===== src/rtl/hazard_scoreboard.sv =====
// hazard_scoreboard: per-register result countdown scoreboard producing RAW/WAW stalls and a stall counter
module hazard_scoreboard #(
  parameter int REG_ADDR_W = 5,
  parameter int LAT_W      = 3,
  parameter int CNT_W      = 16
) (
  input  logic                    clk,
  input  logic                    rst_n,
  input  logic                    id_valid,
  input  logic [REG_ADDR_W-1:0]   id_rs1,
  input  logic [REG_ADDR_W-1:0]   id_rs2,
  input  logic                    id_rs1_used,
  input  logic                    id_rs2_used,
  input  logic [REG_ADDR_W-1:0]   id_rd,
  input  logic                    id_reg_write,
  input  logic [LAT_W-1:0]        id_latency,
  input  logic                    flush,
  input  logic                    stall_cnt_clr,
  output logic                    stall,
  output logic                    hazard_detection_src,
  output logic [2**REG_ADDR_W-1:0] busy,
  output logic [CNT_W-1:0]        stall_cycles
);
  localparam int NUM_REGS = 2**REG_ADDR_W;
  logic [LAT_W-1:0] r_cnt [NUM_REGS];
  logic [CNT_W-1:0] r_stall_cycles;
  logic             w_raw_hit;
  logic             w_waw_hit;
  logic             w_live;
  logic             w_issue;
  // hazard detection from registered countdowns and the instruction now in ID
  always_comb begin
    w_raw_hit = (id_rs1_used && id_rs1 != '0 && r_cnt[id_rs1] != '0) ||
                (id_rs2_used && id_rs2 != '0 && r_cnt[id_rs2] != '0);
    w_waw_hit = id_reg_write && id_rd != '0 && r_cnt[id_rd] > id_latency;
    w_live    = id_valid && !flush;
    stall     = w_live && (w_raw_hit || w_waw_hit);
    w_issue   = w_live && !stall && id_reg_write && id_rd != '0;
    hazard_detection_src = !stall;
  end
  // countdowns: an issue reloads its destination, everything else drains toward 0; x0 never loads
  always_ff @(posedge clk or negedge rst_n) begin
    if (!rst_n) begin
      for (int r = 0; r < NUM_REGS; r++) r_cnt[r] <= '0;
    end else begin
      for (int r = 1; r < NUM_REGS; r++)
        r_cnt[r] <= (w_issue && id_rd == REG_ADDR_W'(r)) ? id_latency :
                    (r_cnt[r] != '0) ? r_cnt[r] - LAT_W'(1) : '0;
    end
  end
  // saturating stall counter; clear has priority over counting
  always_ff @(posedge clk or negedge rst_n) begin
    if (!rst_n) r_stall_cycles <= '0;
    else if (stall_cnt_clr) r_stall_cycles <= '0;
    else if (stall && r_stall_cycles != '1) r_stall_cycles <= r_stall_cycles + CNT_W'(1);
  end
  genvar g;
  for (g = 0; g < NUM_REGS; g++) begin : g_busy
    assign busy[g] = r_cnt[g] != '0;
  end
  assign stall_cycles = r_stall_cycles;
endmodule


===== config.mk =====
export PLATFORM = asap7
export DESIGN_NAME = hazard_scoreboard
export DESIGN_NICKNAME = d
export VERILOG_FILES = /design/src/rtl/hazard_scoreboard.sv
export SDC_FILE = /design/constraint.sdc
export NUM_CORES = 1
export LEC_CHECK = 0
export BUFFER_PORTS_ARGS = -buffer_cell BUFx2_ASAP7_75t_R
export CORE_MARGIN = 1
export CORE_UTILIZATION = 55
export CORNER = TC
export DETAILED_ROUTE_END_ITERATION = 16
export PLACE_DENSITY = 0.8
export SLEW_MARGIN = 20
export SYNTH_ARGS = -nofsm -noshare
export SYNTH_HDL_FRONTEND = slang
export SYNTH_SLANG_ARGS = --single-unit

===== constraint.sdc =====
# times in ps, capacitances in fF
create_clock -name clk -period 885 [get_ports clk]
set_clock_uncertainty 20 [all_clocks]
set_input_delay 88.5 -clock clk [delete_from_list [all_inputs] [get_ports clk]]
set_output_delay 88.5 -clock clk [all_outputs]
set_load 5 [all_outputs]

==> parameters.txt, run 1 <==
Parameter                              Value

Floorplan
  Initial standard-cell utilization of the core ... 55.9%
  Die outline width ... between 15 and 20 µm
  Std-Cell Core Area ... approximately 220 µm²
  Std-Cell Rows ... between 50 and 60
  Boundary Pins ... 76
  DIE HEIGHT ... ~17 µm
  Die outline area ... 290 µm²

Cells and area
  Ratio of cells with drive above 1 in the final layout ... between 20% and 30%
  Count of antenna diodes in the layout ... 0
  Final design area excluding fillers ... approximately 130 µm²
  Fill count ... approximately 1.2k
  Post-layout util ... between 60% and 70%
  Layout area overhead ... 8.61%
  Net count, final ... between 1k and 1.5k

Placement
  Number of port buffers ... 74
  Final GP Congestion ... 0.621
  Post-placement worst setup slack ... between 150 and 200 ps
  Placed inst area ... 132 µm²
  Half-perimeter wire length of the detailed placement result ... around 2300 µm

Worst setup path
  Worst setup EP type ... output pin
  CP Max Fanout ... 31
  Worst Path Required ... about 780 ps
  Critical path start-end classification ... in -> out
  Data arrival at the endpoint of the critical path ... approximately 640 ps
  Type of origin of the critical path ... input port

Clock network
  Clock latency at the later pin of the worst-skew pair ... just over 70 ps
  Library cell used as clock root buffer ... BUFx4_ASAP7_75t_R
  Clock slew seen by the registers of the worst setup and hold paths ... approximately 35 ps
  H-Tree Level Count ... 3
  Post-CTS setup buffers ... 0
  Total CTS buffers ... 9
  Max Root-Sink Buffers ... 2
  CTS Hold Bufs ... 0
  Number of instances resized during post-cts repair ... 0
  Number of sinks handled by clock tree synthesis ... roughly 110
  CTS tree ... built

Min path
  Worst hold path type ... in -> async

Flow run
  Number of max-cap violations ... 0

Yosys
  Number of warnings reported in the yosys synthesis log ... 1
  Synthesized cell area ... about 120 µm²
  Sequential share of the synthesized area ... 33.3%
  Average cell area after synthesis ... about 0.12 µm²
  Number of instances in the synthesized netlist ... 1028
  Number of synthesized register bits ... 109
  Number of distinct library cells after synthesis ... 39

STA
  Worst slew slack as a fraction of its limit ... approximately 37%
  Final critical-path required period ... between 700 and 800 ps
  Worst setup margin ... about 140 ps
  Pins over their slew limit ... 0
  RSZ-0062 raised after global routing ... false
  Minimum hold slack ... ~3.4 ps
  Worst Tran Pin Value ... 203 ps
  Final setup violating endpoints ... 0
  Fraction of the cycle the final worst path needs ... 84.2%
  Final hold violations ... 0
  Fin Setup TNS ... 0 ps
  Peak clock frequency supported by timing ... 1.34 GHz

GRT
  Global-route total usage across every layer ... 13.0%
  M3 usage in global routing ... between 20% and 30%
  Via count of the first global-routing pass ... 9024
  Grt peak-use layer ... M2
  M4 Use GR ... under 10%
  First-pass GRT wire length ... between 4000 and 5000 µm
  Global route total overflow ... 0
  M2 Usage GRT ... between 30% and 40%
  Largest net degree at the start of global routing ... 67

Status
  Result of the run ... complete, no violations

Drt
  Count of unresolved DRC violations after routing ... 0
  Vias ... between 10k and 15k
  Vias per inst ... around 8.3
  DR WL/cell ... around 2.5 µm
  First DRT Iteration DRCs ... roughly 380
  Drt first pass iters ... 6
  Total length of routed wires ... 3130 µm
  Number of routed nets with antenna violations ... 0

Power and ir drop
  P_leak ... between 100 and 150 nW
  Worst VDD drop ... ~1.1 mV
  Cell Pwr Density ... approximately 2600 mW/mm²
## path summary, 6_finish.rpt
| kind | startpoint | endpoint | slack (ps) | cells past startpoint |
|---|---|---|---|---|
| max in group asynchronous | rst_n | r_cnt[90]$_DFF_PN0_ | 686 | 4 |
| setup reg to reg | r_cnt[15]$_DFF_PN0_ | r_cnt[31]$_DFF_PN0_ | 274 | 11 |
| hold / removal | rst_n | r_cnt[26]$_DFF_PN0_ | 3 | 1 |
| setup / recovery | id_rd[1] | stall | 139 | 11 |
| min in group clk | stall_cnt_clr | stall_cycles[14]$_DFFE_PN0P_ | 15 | 2 |
| hold reg to reg | stall_cycles[15]$_DFFE_PN0P_ | stall_cycles[15]$_DFFE_PN0P_ | 46 | 1 |
## cells by family (layout without fill, tap and decap cells)
kind of cell	Yosys count	after routing	synth area share (%)
other cells	2	110	0.0705
compound gates	319	319	28.2
flops	109	109	33.3
buf+inv	220	241	9.96
simple gates	378	378	28.5
## layout by cell type (no fill, tap or decap), types with 51 or more instances in the layout
master                     n
AO21x1_ASAP7_75t_R       104
BUFx2_ASAP7_75t_R         72
AND3x1_ASAP7_75t_R        67
OA21x2_ASAP7_75t_R        60
OAI21x1_ASAP7_75t_R       51
OA211x2_ASAP7_75t_R       60
OR3x1_ASAP7_75t_R         91
DFFASRHQNx1_ASAP7_75t_R  109
TIEHIx1_ASAP7_75t_R      109
NAND2x1_ASAP7_75t_R       60
INVx1_ASAP7_75t_R        143
## worst max-delay path, cell delays in order
cell and delay (ps):
BUFx2_ASAP7_75t_R 54, INVx1_ASAP7_75t_R 83, OA211x2_ASAP7_75t_R 71, OA21x2_ASAP7_75t_R 25, OR4x1_ASAP7_75t_R 42, AO33x2_ASAP7_75t_R 44
AO32x1_ASAP7_75t_R 36, OR3x1_ASAP7_75t_R 94, NAND2x2_ASAP7_75t_R 44, INVx1_ASAP7_75t_R 13, BUFx2_ASAP7_75t_R 29
## cells in the mapped netlist
library cell	n	area [µm²]
OA221x2_ASAP7_75t_R	1	0.233
AO21x1_ASAP7_75t_R	104	9.10
AO31x2_ASAP7_75t_R	2	0.467
AOI211x1_ASAP7_75t_R	6	1.05
NOR3x1_ASAP7_75t_R	1	0.160
NOR2x1_ASAP7_75t_R	42	3.67
OAI22x1_ASAP7_75t_R	1	0.146
AND4x1_ASAP7_75t_R	33	3.37
AND3x1_ASAP7_75t_R	67	5.86
OAI21x1_ASAP7_75t_R	51	5.95
INVx1_ASAP7_75t_R	143	6.25
AND2x2_ASAP7_75t_R	27	2.36
OA33x2_ASAP7_75t_R	7	1.02
AO221x1_ASAP7_75t_R	10	1.46
AOI21x1_ASAP7_75t_R	7	0.816
OR2x2_ASAP7_75t_R	8	0.700
TIEHIx1_ASAP7_75t_R	1	0.0437
AO32x1_ASAP7_75t_R	2	0.233
AND5x1_ASAP7_75t_R	5	0.583
OR3x1_ASAP7_75t_R	91	7.96
NAND2x1_ASAP7_75t_R	60	5.25
TIELOx1_ASAP7_75t_R	1	0.0437
AO211x2_ASAP7_75t_R	1	0.233
NAND3x1_ASAP7_75t_R	11	1.76
BUFx2_ASAP7_75t_R	63	4.59
AO33x2_ASAP7_75t_R	1	0.146
OR5x1_ASAP7_75t_R	17	1.98
BUFx6f_ASAP7_75t_R	4	0.583
OR4x1_ASAP7_75t_R	14	1.43
BUFx4f_ASAP7_75t_R	2	0.233
BUFx3_ASAP7_75t_R	8	0.700
AO22x1_ASAP7_75t_R	3	0.394
NAND2x2_ASAP7_75t_R	1	0.146
NOR2x2_ASAP7_75t_R	1	0.146
OA31x2_ASAP7_75t_R	1	0.219
DFFASRHQNx1_ASAP7_75t_R	109	41.3
AOI221x1_ASAP7_75t_R	2	0.408
OA211x2_ASAP7_75t_R	60	7.00
OA21x2_ASAP7_75t_R	60	6.12
## state kept, by name (all words and copies together) (netlist names)
| signal | cells |
|---|---|
| r_cnt | 93 |
| stall_cycles | 16 |
## layout make-up
| cell class | count | area (µm²) | share of cell area (%) |
|---|---|---|---|
| multi-input cells | 697 | 70.4 | 52.2 |
| flip-flops and latches | 109 | 41.3 | 30.6 |
| repair buffers | 82 | 6.71 | 4.97 |
| inverters | 143 | 6.25 | 4.64 |
| tie cells | 110 | 4.81 | 3.57 |
| well taps | 110 | 3.21 | 2.38 |
| clock buffers | 10 | 1.09 | 0.811 |
| clock inverters | 6 | 1.06 | 0.789 |
## power by group
part / switching (mW) / internal (mW) / leakage, nW
clock network: 0.0543 / 0.0270 / 2.12
logic: 0.0918 / 0.0548 / 90.6
registers: 0.0186 / 0.0988 / 15.4
## through the flow
step,std cells,power (mW)
3_5_place_dp,1249,0.265
2_1_floorplan,1136,0.239
6_report,1267,0.345
4_1_cts,1265,0.343
3_3_place_gp,1249,0.264
5_1_grt,1267,0.356
## per-layer routing
metal | vias up | routed length (µm)
M7 | - | 0
M6 | 0 | 0
M5 | 0 | 78
M4 | 84 | 538
M3 | 1032 | 1500
M2 | 5659 | 1010
M1 | 3780 | -
Note: power is estimated with default switching activity, not from simulation.
==> run 2: changes to the inputs <==
Settings changed: ABC_AREA from default to 1, PLACE_DENSITY 0.8 to 0.82.
Clock period 885 ps to 600 ps, I/O delays scaled along.
==> parameters.txt, run 2 <==
Parameter                              Value

GRT
  Via count of the first global-routing pass ... ~11k
  Global-route total usage across every layer ... between 10% and 20%
  First-pass GRT wire length ... between 5000 and 6000 µm
  Largest net degree at the start of global routing ... between 60 and 70
  Global route total overflow ... 0

Yosys
  Synthesized cell area ... about 160 µm²
  Number of instances in the synthesized netlist ... 1395
  Number of distinct library cells after synthesis ... 30
  Top cell types by occurrence after synthesis ... INVx1_ASAP7_75t_R, NAND2x1_ASAP7_75t_R, NOR2x1_ASAP7_75t_R
  Fraction of registers with async set/reset ... 100%
  Number of synthesized register bits ... about 110
  Sequential share of the synthesized area ... roughly 26%
  Most used DFF post-synth ... DFFASRHQNx1_ASAP7_75t_R
  Most frequently used cell type in the post-synthesis netlist ... INVx1_ASAP7_75t_R
  Area fraction of the dominant cell type after synthesis ... between 20% and 30%
  Library cell with the largest summed area after synthesis ... DFFASRHQNx1_ASAP7_75t_R
  Synth top area cells ... DFFASRHQNx1_ASAP7_75t_R, NAND3x1_ASAP7_75t_R, NAND2x1_ASAP7_75t_R
  Number of warnings reported in the yosys synthesis log ... 1
  Average cell area after synthesis ... about 0.12 µm²

Min path
  Startpoint of the lowest-slack hold path ... stall_cnt_clr
  Endpoint with the worst hold slack ... stall_cycles[15]$_DFFE_PN0P_
  Worst hold path type ... in -> reg
  Cell count of the worst hold path ... 5

Power and ir drop
  Worst VDD drop ... about 1.4 mV
  Cell Pwr Density ... about 2600 mW/mm²
  P_leak ... roughly 130 nW

Clock network
  CTS tree ... built
  Number of sinks handled by clock tree synthesis ... ~110
  Clock slew seen by the registers of the worst setup and hold paths ... around 35 ps
  Library cell used as clock root buffer ... BUFx4_ASAP7_75t_R
  Total CTS buffers ... 9
  Clock latency at the later pin of the worst-skew pair ... 73 ps
  H-Tree Level Count ... 3
  Max Root-Sink Buffers ... 2

STA
  Fin Setup TNS ... 0 ps
  Worst Tran Pin Value ... between 150 and 200 ps
  Peak clock frequency supported by timing ... around 2 GHz
  RSZ-0062 raised after global routing ... false
  Final hold violations ... 0
  Final critical-path required period ... approximately 510 ps
  Fraction of the cycle the final worst path needs ... between 80 and 90%
  Final setup violating endpoints ... 0
  Worst slew slack as a fraction of its limit ... about two fifths
  Pins over their slew limit ... 0

Floorplan
  Die outline width ... 19.1 µm
  Std-Cell Rows ... between 60 and 70
  Die outline area ... ~370 µm²
  Initial standard-cell utilization of the core ... 55.6%
  Boundary Pins ... 76
  Std-Cell Core Area ... around 290 µm²
  DIE HEIGHT ... 19.1 µm

Cells and area
  Layout area overhead ... 5.69%
  Post-layout util ... about 59%
  Commonest non-fill, non-tap cell in the layout ... INVx1_ASAP7_75t_R
  Ratio of cells with drive above 1 in the final layout ... a little over an eighth
  Fill count ... 1575
  Net count, final ... roughly 1.5k
  Number of flip-flops in the largest register ... 93
  Register cell area after layout ... a little over 40 µm²
  Area of the multi-input gates ... between 100 and 150 µm²
  Most frequent cells in the layout ... INVx1_ASAP7_75t_R, NAND2x1_ASAP7_75t_R, NOR2x1_ASAP7_75t_R
  Top register by number of flip-flops ... r_cnt
  Count of antenna diodes in the layout ... 0

Placement
  Number of port buffers ... 74
  Half-perimeter wire length of the detailed placement result ... 2740 µm
  Final GP Congestion ... between 0.6 and 0.7

Status
  Result of the run ... complete, no violations

Worst setup path
  CP Max Fanout ... 44
  Worst Path Required ... around 520 ps
  Data arrival at the endpoint of the critical path ... 429 ps
  Logic depth of the worst register-to-register path ... 14
  R2r endpoint ... r_cnt[37]$_DFF_PN0_
  Type of origin of the critical path ... input port
  R2r startpoint ... r_cnt[41]$_DFF_PN0_
  Setup slack, reg-to-reg ... around 110 ps
  Worst setup EP type ... output pin
  Critical path start-end classification ... in -> out

Drt
  Count of unresolved DRC violations after routing ... 0
  Vias ... 12.2k
  Total length of routed wires ... between 3000 and 4000 µm
  Number of routed nets with antenna violations ... 0
  First DRT Iteration DRCs ... 311
  DR WL/cell ... roughly 2.2 µm
  Vias per inst ... between 7 and 8
  Drt first pass iters ... 4

Flow run
  Number of max-cap violations ... 0
## run 2: area by class of cell
type	instances	share of cell area [%]
multi-input combinational	966	58.8
sequential	109	24.2
inverter	212	5.51
timing repair buffer	108	5.40
tie	110	2.81
tap	126	2.15
clock buffer	10	0.657
clock inverter	6	0.503
## run 2: kinds of logic (layout without fill, tap and decap cells)
logic type	count (synthesis)	count (layout)	synth area share, %
AND/OR/NAND/NOR	569	569	35.7
AO/OA/AOI/OAI	397	397	26.4
buffers and inverters	318	336	12.3
flip-flops	109	109	25.5
other	2	110	0.0541
## run 2: how the worst max path moves through the flow
stage                                            from                           to  slack, ps  cells past startpoint
after floorplan           stall_cycles[0]$_DFFE_PN0P_  stall_cycles[8]$_DFFE_PN0P_        156                     12
after global placement                       id_rd[1]          r_cnt[42]$_DFF_PN0_         56                     15
after detailed placement                     id_rd[1]          r_cnt[38]$_DFF_PN0_         49                     15
after CTS                         r_cnt[84]$_DFF_PN0_         hazard_detection_src         96                     12
after global routing              r_cnt[84]$_DFF_PN0_         hazard_detection_src         75                     12
final                                        id_rd[0]         hazard_detection_src         91                     15
## run 2: metrics by stage
step           setup WS, ps  cells  instance area (µm²)  hold WS [ps]  power [mW]
4_1_cts                96.2   1642                  170          13.8       0.441
2_1_floorplan           156   1503                  166          18.8       0.294
6_report               91.0   1647                  171          16.7       0.443
5_1_grt                74.9   1647                  171          12.2       0.456
3_3_place_gp           56.0   1622                  168          45.5       0.318
3_5_place_dp           49.4   1622                  168          46.7       0.320
## run 2: what timing repair did
action | in CTS | in global routing
setup buffers | 0 | 0
endpoints found under the hold margin | 3 | 38
gates resized for setup | 0 | 0
hold buffers | 4 | 3
## run 2: report_power, final
part	switching [mW]	internal [mW]	total, mW
Sequential	0.0141	0.131	0.145
Clock	0.0828	0.0410	0.124
Combinational	0.125	0.0488	0.174
Total	0.222	0.221	0.443
## run 2: routing by layer
metal  part of all wire [%]  routed length [µm]  vias up  global-route usage, %
M7                        0                   0        -                      0
M3                       51                1830      829                   24.8
M6                        0                   0        0                      0
M2                       35                1250     6700                   28.3
M4                       13                 452       74                   2.64
M5                      1.9                  67        0                   2.01
M1                        -                   -     4605                      -
## run 2: critical path: stages
cell,delay (ps)
BUFx3_ASAP7_75t_R,27
BUFx6f_ASAP7_75t_R,42
NOR2x1_ASAP7_75t_R,40
OAI21x1_ASAP7_75t_R,22
AOI21x1_ASAP7_75t_R,15
NOR2x1_ASAP7_75t_R,25
AOI21x1_ASAP7_75t_R,17
OAI21x1_ASAP7_75t_R,17
NAND2x1_ASAP7_75t_R,16
INVx1_ASAP7_75t_R,15
OAI21x1_ASAP7_75t_R,13
AOI21x1_ASAP7_75t_R,23
NOR2x1_ASAP7_75t_R,20
INVx1_ASAP7_75t_R,12
BUFx2_ASAP7_75t_R,28
==> run 3: changes to the inputs <==
Settings changed: ABC_AREA 1 to 0, PLACE_DENSITY 0.82 to 0.83.
Clock period 600 ps to 430 ps, I/O delays scaled along.
==> parameters.txt, run 3 (synthesized netlist as in run 1, its figures left out) <==
Parameter                              Value

Worst setup path
  R2r startpoint ... r_cnt[46]$_DFF_PN0_
  Type of origin of the critical path ... flop
  Data arrival at the endpoint of the critical path ... around 460 ps
  CP Max Fanout ... 4
  Critical path start-end classification ... reg -> out
  Logic depth of the worst register-to-register path ... 15
  Worst Path Required ... approximately 370 ps
  Worst setup EP type ... output pin
  Startpoint of the most critical setup path ... r_cnt[46]$_DFF_PN0_

Floorplan
  Std-Cell Rows ... 55
  Die outline area ... roughly 290 µm²
  DIE HEIGHT ... 17.0 µm
  Initial standard-cell utilization of the core ... between 50% and 60%
  Die outline width ... between 15 and 20 µm
  Boundary Pins ... 76
  Std-Cell Core Area ... between 200 and 250 µm²

Placement
  Half-perimeter wire length of the detailed placement result ... ~2700 µm
  Final GP Congestion ... 0.661
  Post-placement worst setup slack ... -59.2 ps
  Number of port buffers ... 74
  Inst Count DP ... 1462

Clock network
  Library cell used as clock root buffer ... BUFx4_ASAP7_75t_R
  Clock latency at the later pin of the worst-skew pair ... approximately 75 ps
  CTS tree ... built
  Clock slew seen by the registers of the worst setup and hold paths ... 36 ps
  Total CTS buffers ... 9
  Number of sinks handled by clock tree synthesis ... between 100 and 150
  Max Root-Sink Buffers ... 2
  H-Tree Level Count ... 3

STA
  Worst setup margin ... -90.2 ps
  RSZ-0062 raised after global routing ... true
  Final critical-path required period ... approximately 520 ps
  Pins over their slew limit ... 0
  Final setup violating endpoints ... 110
  Worst Tran Pin Value ... 122 ps
  Final hold violations ... 0
  Minimum hold slack ... 4.25 ps
  Fraction of the cycle the final worst path needs ... 121%
  Worst slew slack as a fraction of its limit ... slightly above 60%
  Peak clock frequency supported by timing ... around 1.9 GHz

Cells and area
  Ratio of cells with drive above 1 in the final layout ... 39.0%
  Post-route non-filler standard cell count ... between 1.5k and 2k
  Top register by number of flip-flops ... r_cnt
  Register cell area after layout ... a little over 40 µm²
  Layout area overhead ... 32.3%
  Fill count ... 1041
  Count of antenna diodes in the layout ... 0
  Commonest non-fill, non-tap cell in the layout ... BUFx3_ASAP7_75t_R
  Number of flip-flops in the largest register ... a little over 90
  Area of the multi-input gates ... roughly 70 µm²
  Net count, final ... about 1.4k
  Most frequent cells in the layout ... BUFx3_ASAP7_75t_R, INVx1_ASAP7_75t_R, DFFASRHQNx1_ASAP7_75t_R, TIEHIx1_ASAP7_75t_R, AO21x1_ASAP7_75t_R

Drt
  Total length of routed wires ... 3750 µm
  Vias ... about 12k
  Vias per inst ... around 8.0
  Wire length on M2 ... 1060 µm
  M3 WL post-DR ... between 1500 and 2000 µm
  M4 wire length ... approximately 670 µm
  First DRT Iteration DRCs ... about 400
  DR WL/cell ... between 2 and 2.5 µm
  Number of routed nets with antenna violations ... 0
  Drt first pass iters ... 4
  Count of unresolved DRC violations after routing ... 0

Min path
  Worst hold path type ... in -> reg
  Startpoint of the lowest-slack hold path ... id_latency[2]
  Cell count of the worst hold path ... 4

GRT
  Global-route total usage across every layer ... about 15%
  Global route total overflow ... 0
  Largest net degree at the start of global routing ... 50
  Via count of the first global-routing pass ... 10.6k
  First-pass GRT wire length ... ~5500 µm

Status
  Violated checks ... setup timing
  Result of the run ... finished, violations left

Power and ir drop
  P_leak ... approximately 160 nW
  Sum of internal, switching and leakage power ... between 0.8 and 0.9 mW
  Cell Pwr Density ... roughly 5400 mW/mm²
  Worst VDD drop ... roughly 2.6 mV

Flow run
  Number of max-cap violations ... 0
==> run 3: changes by cell type in the layout (fill, tap and decap cells not counted), sizes merged, moves of 17 or more <==
cell   change
NAND2    -120
BUF      +230
OA211     +60
NAND3     -90
OR3       +56
AOI21    -109
NOR2     -127
AND4      +33
OR5       +17
INV       -71
OAI21     -62
==> run 3: area by class of cell <==
class	count	area share (%)
Clock inverter	7	1.01
Multi-Input combinational cell	697	43.8
Tie cell	110	2.93
Clock buffer	9	0.559
Timing Repair Buffer	339	20.7
Sequential cell	109	25.2
Inverter	143	3.84
Tap cell	110	1.95
==> run 3: power breakdown <==
| group | switching, mW | internal (mW) | total, mW |
|---|---|---|---|
| registers | 0.0243 | 0.203 | 0.227 |
| logic | 0.249 | 0.234 | 0.483 |
| clock network | 0.123 | 0.0522 | 0.175 |
| total | 0.397 | 0.489 | 0.886 |
==> run 3: repair_timing <==
item | in CTS | in global routing
setup buffers | 17 | 7
resized for setup | 73 | 29
endpoints found under the setup margin | 110 | 111
pin swaps | 30 | 27
cloned | 12 | 2
hold buffers | 11 | 0
hold endpoints to repair | 55 | 0
==> run 3: final timing paths <==
kind                                                 to  slack, ps
min in group asynchronous           r_cnt[38]$_DFF_PN0_          6
setup / recovery                                  stall        -90
hold reg to reg            stall_cycles[15]$_DFFE_PN0P_         41
setup reg to reg            stall_cycles[1]$_DFFE_PN0P_        -90
max in group asynchronous           r_cnt[78]$_DFF_PN0_        302
hold / removal                      r_cnt[41]$_DFF_PN0_          4
==> run 3: stage by stage <==
step / TNS [ps] / util, % / area, µm²
final: -7143 / 73.9 / 164
after global routing: -7692 / 73.9 / 164
after floorplan: -1940 / - / 129
after detailed placement: -4536 / 68.4 / 152
after global placement: -4206 / 68.4 / 152
after CTS: -5314 / 72.7 / 162
==> run 3: critical path, cell delays in order, from the launching register on <==
cell and delay [ps]:
DFFASRHQNx1_ASAP7_75t_R 85, INVx1_ASAP7_75t_R 20, OA211x2_ASAP7_75t_R 34, OA21x2_ASAP7_75t_R 24, OR4x1_ASAP7_75t_R 41, AO33x2_ASAP7_75t_R 42, AO32x1_ASAP7_75t_R 32, OR3x1_ASAP7_75t_R 35
BUFx6f_ASAP7_75t_R 23, NAND2x2_ASAP7_75t_R 16, INVx3_ASAP7_75t_R 11, BUFx6f_ASAP7_75t_R 20
==> run 3: layer usage <==
layer,global-route usage [%],up-vias,share of wire (%)
M7,0,-,0
M6,0,0,0
M5,3.41,0,3.3
M4,4.53,145,18
M3,32.4,1357,51
M2,34.2,6394,28
M1,-,4291,-
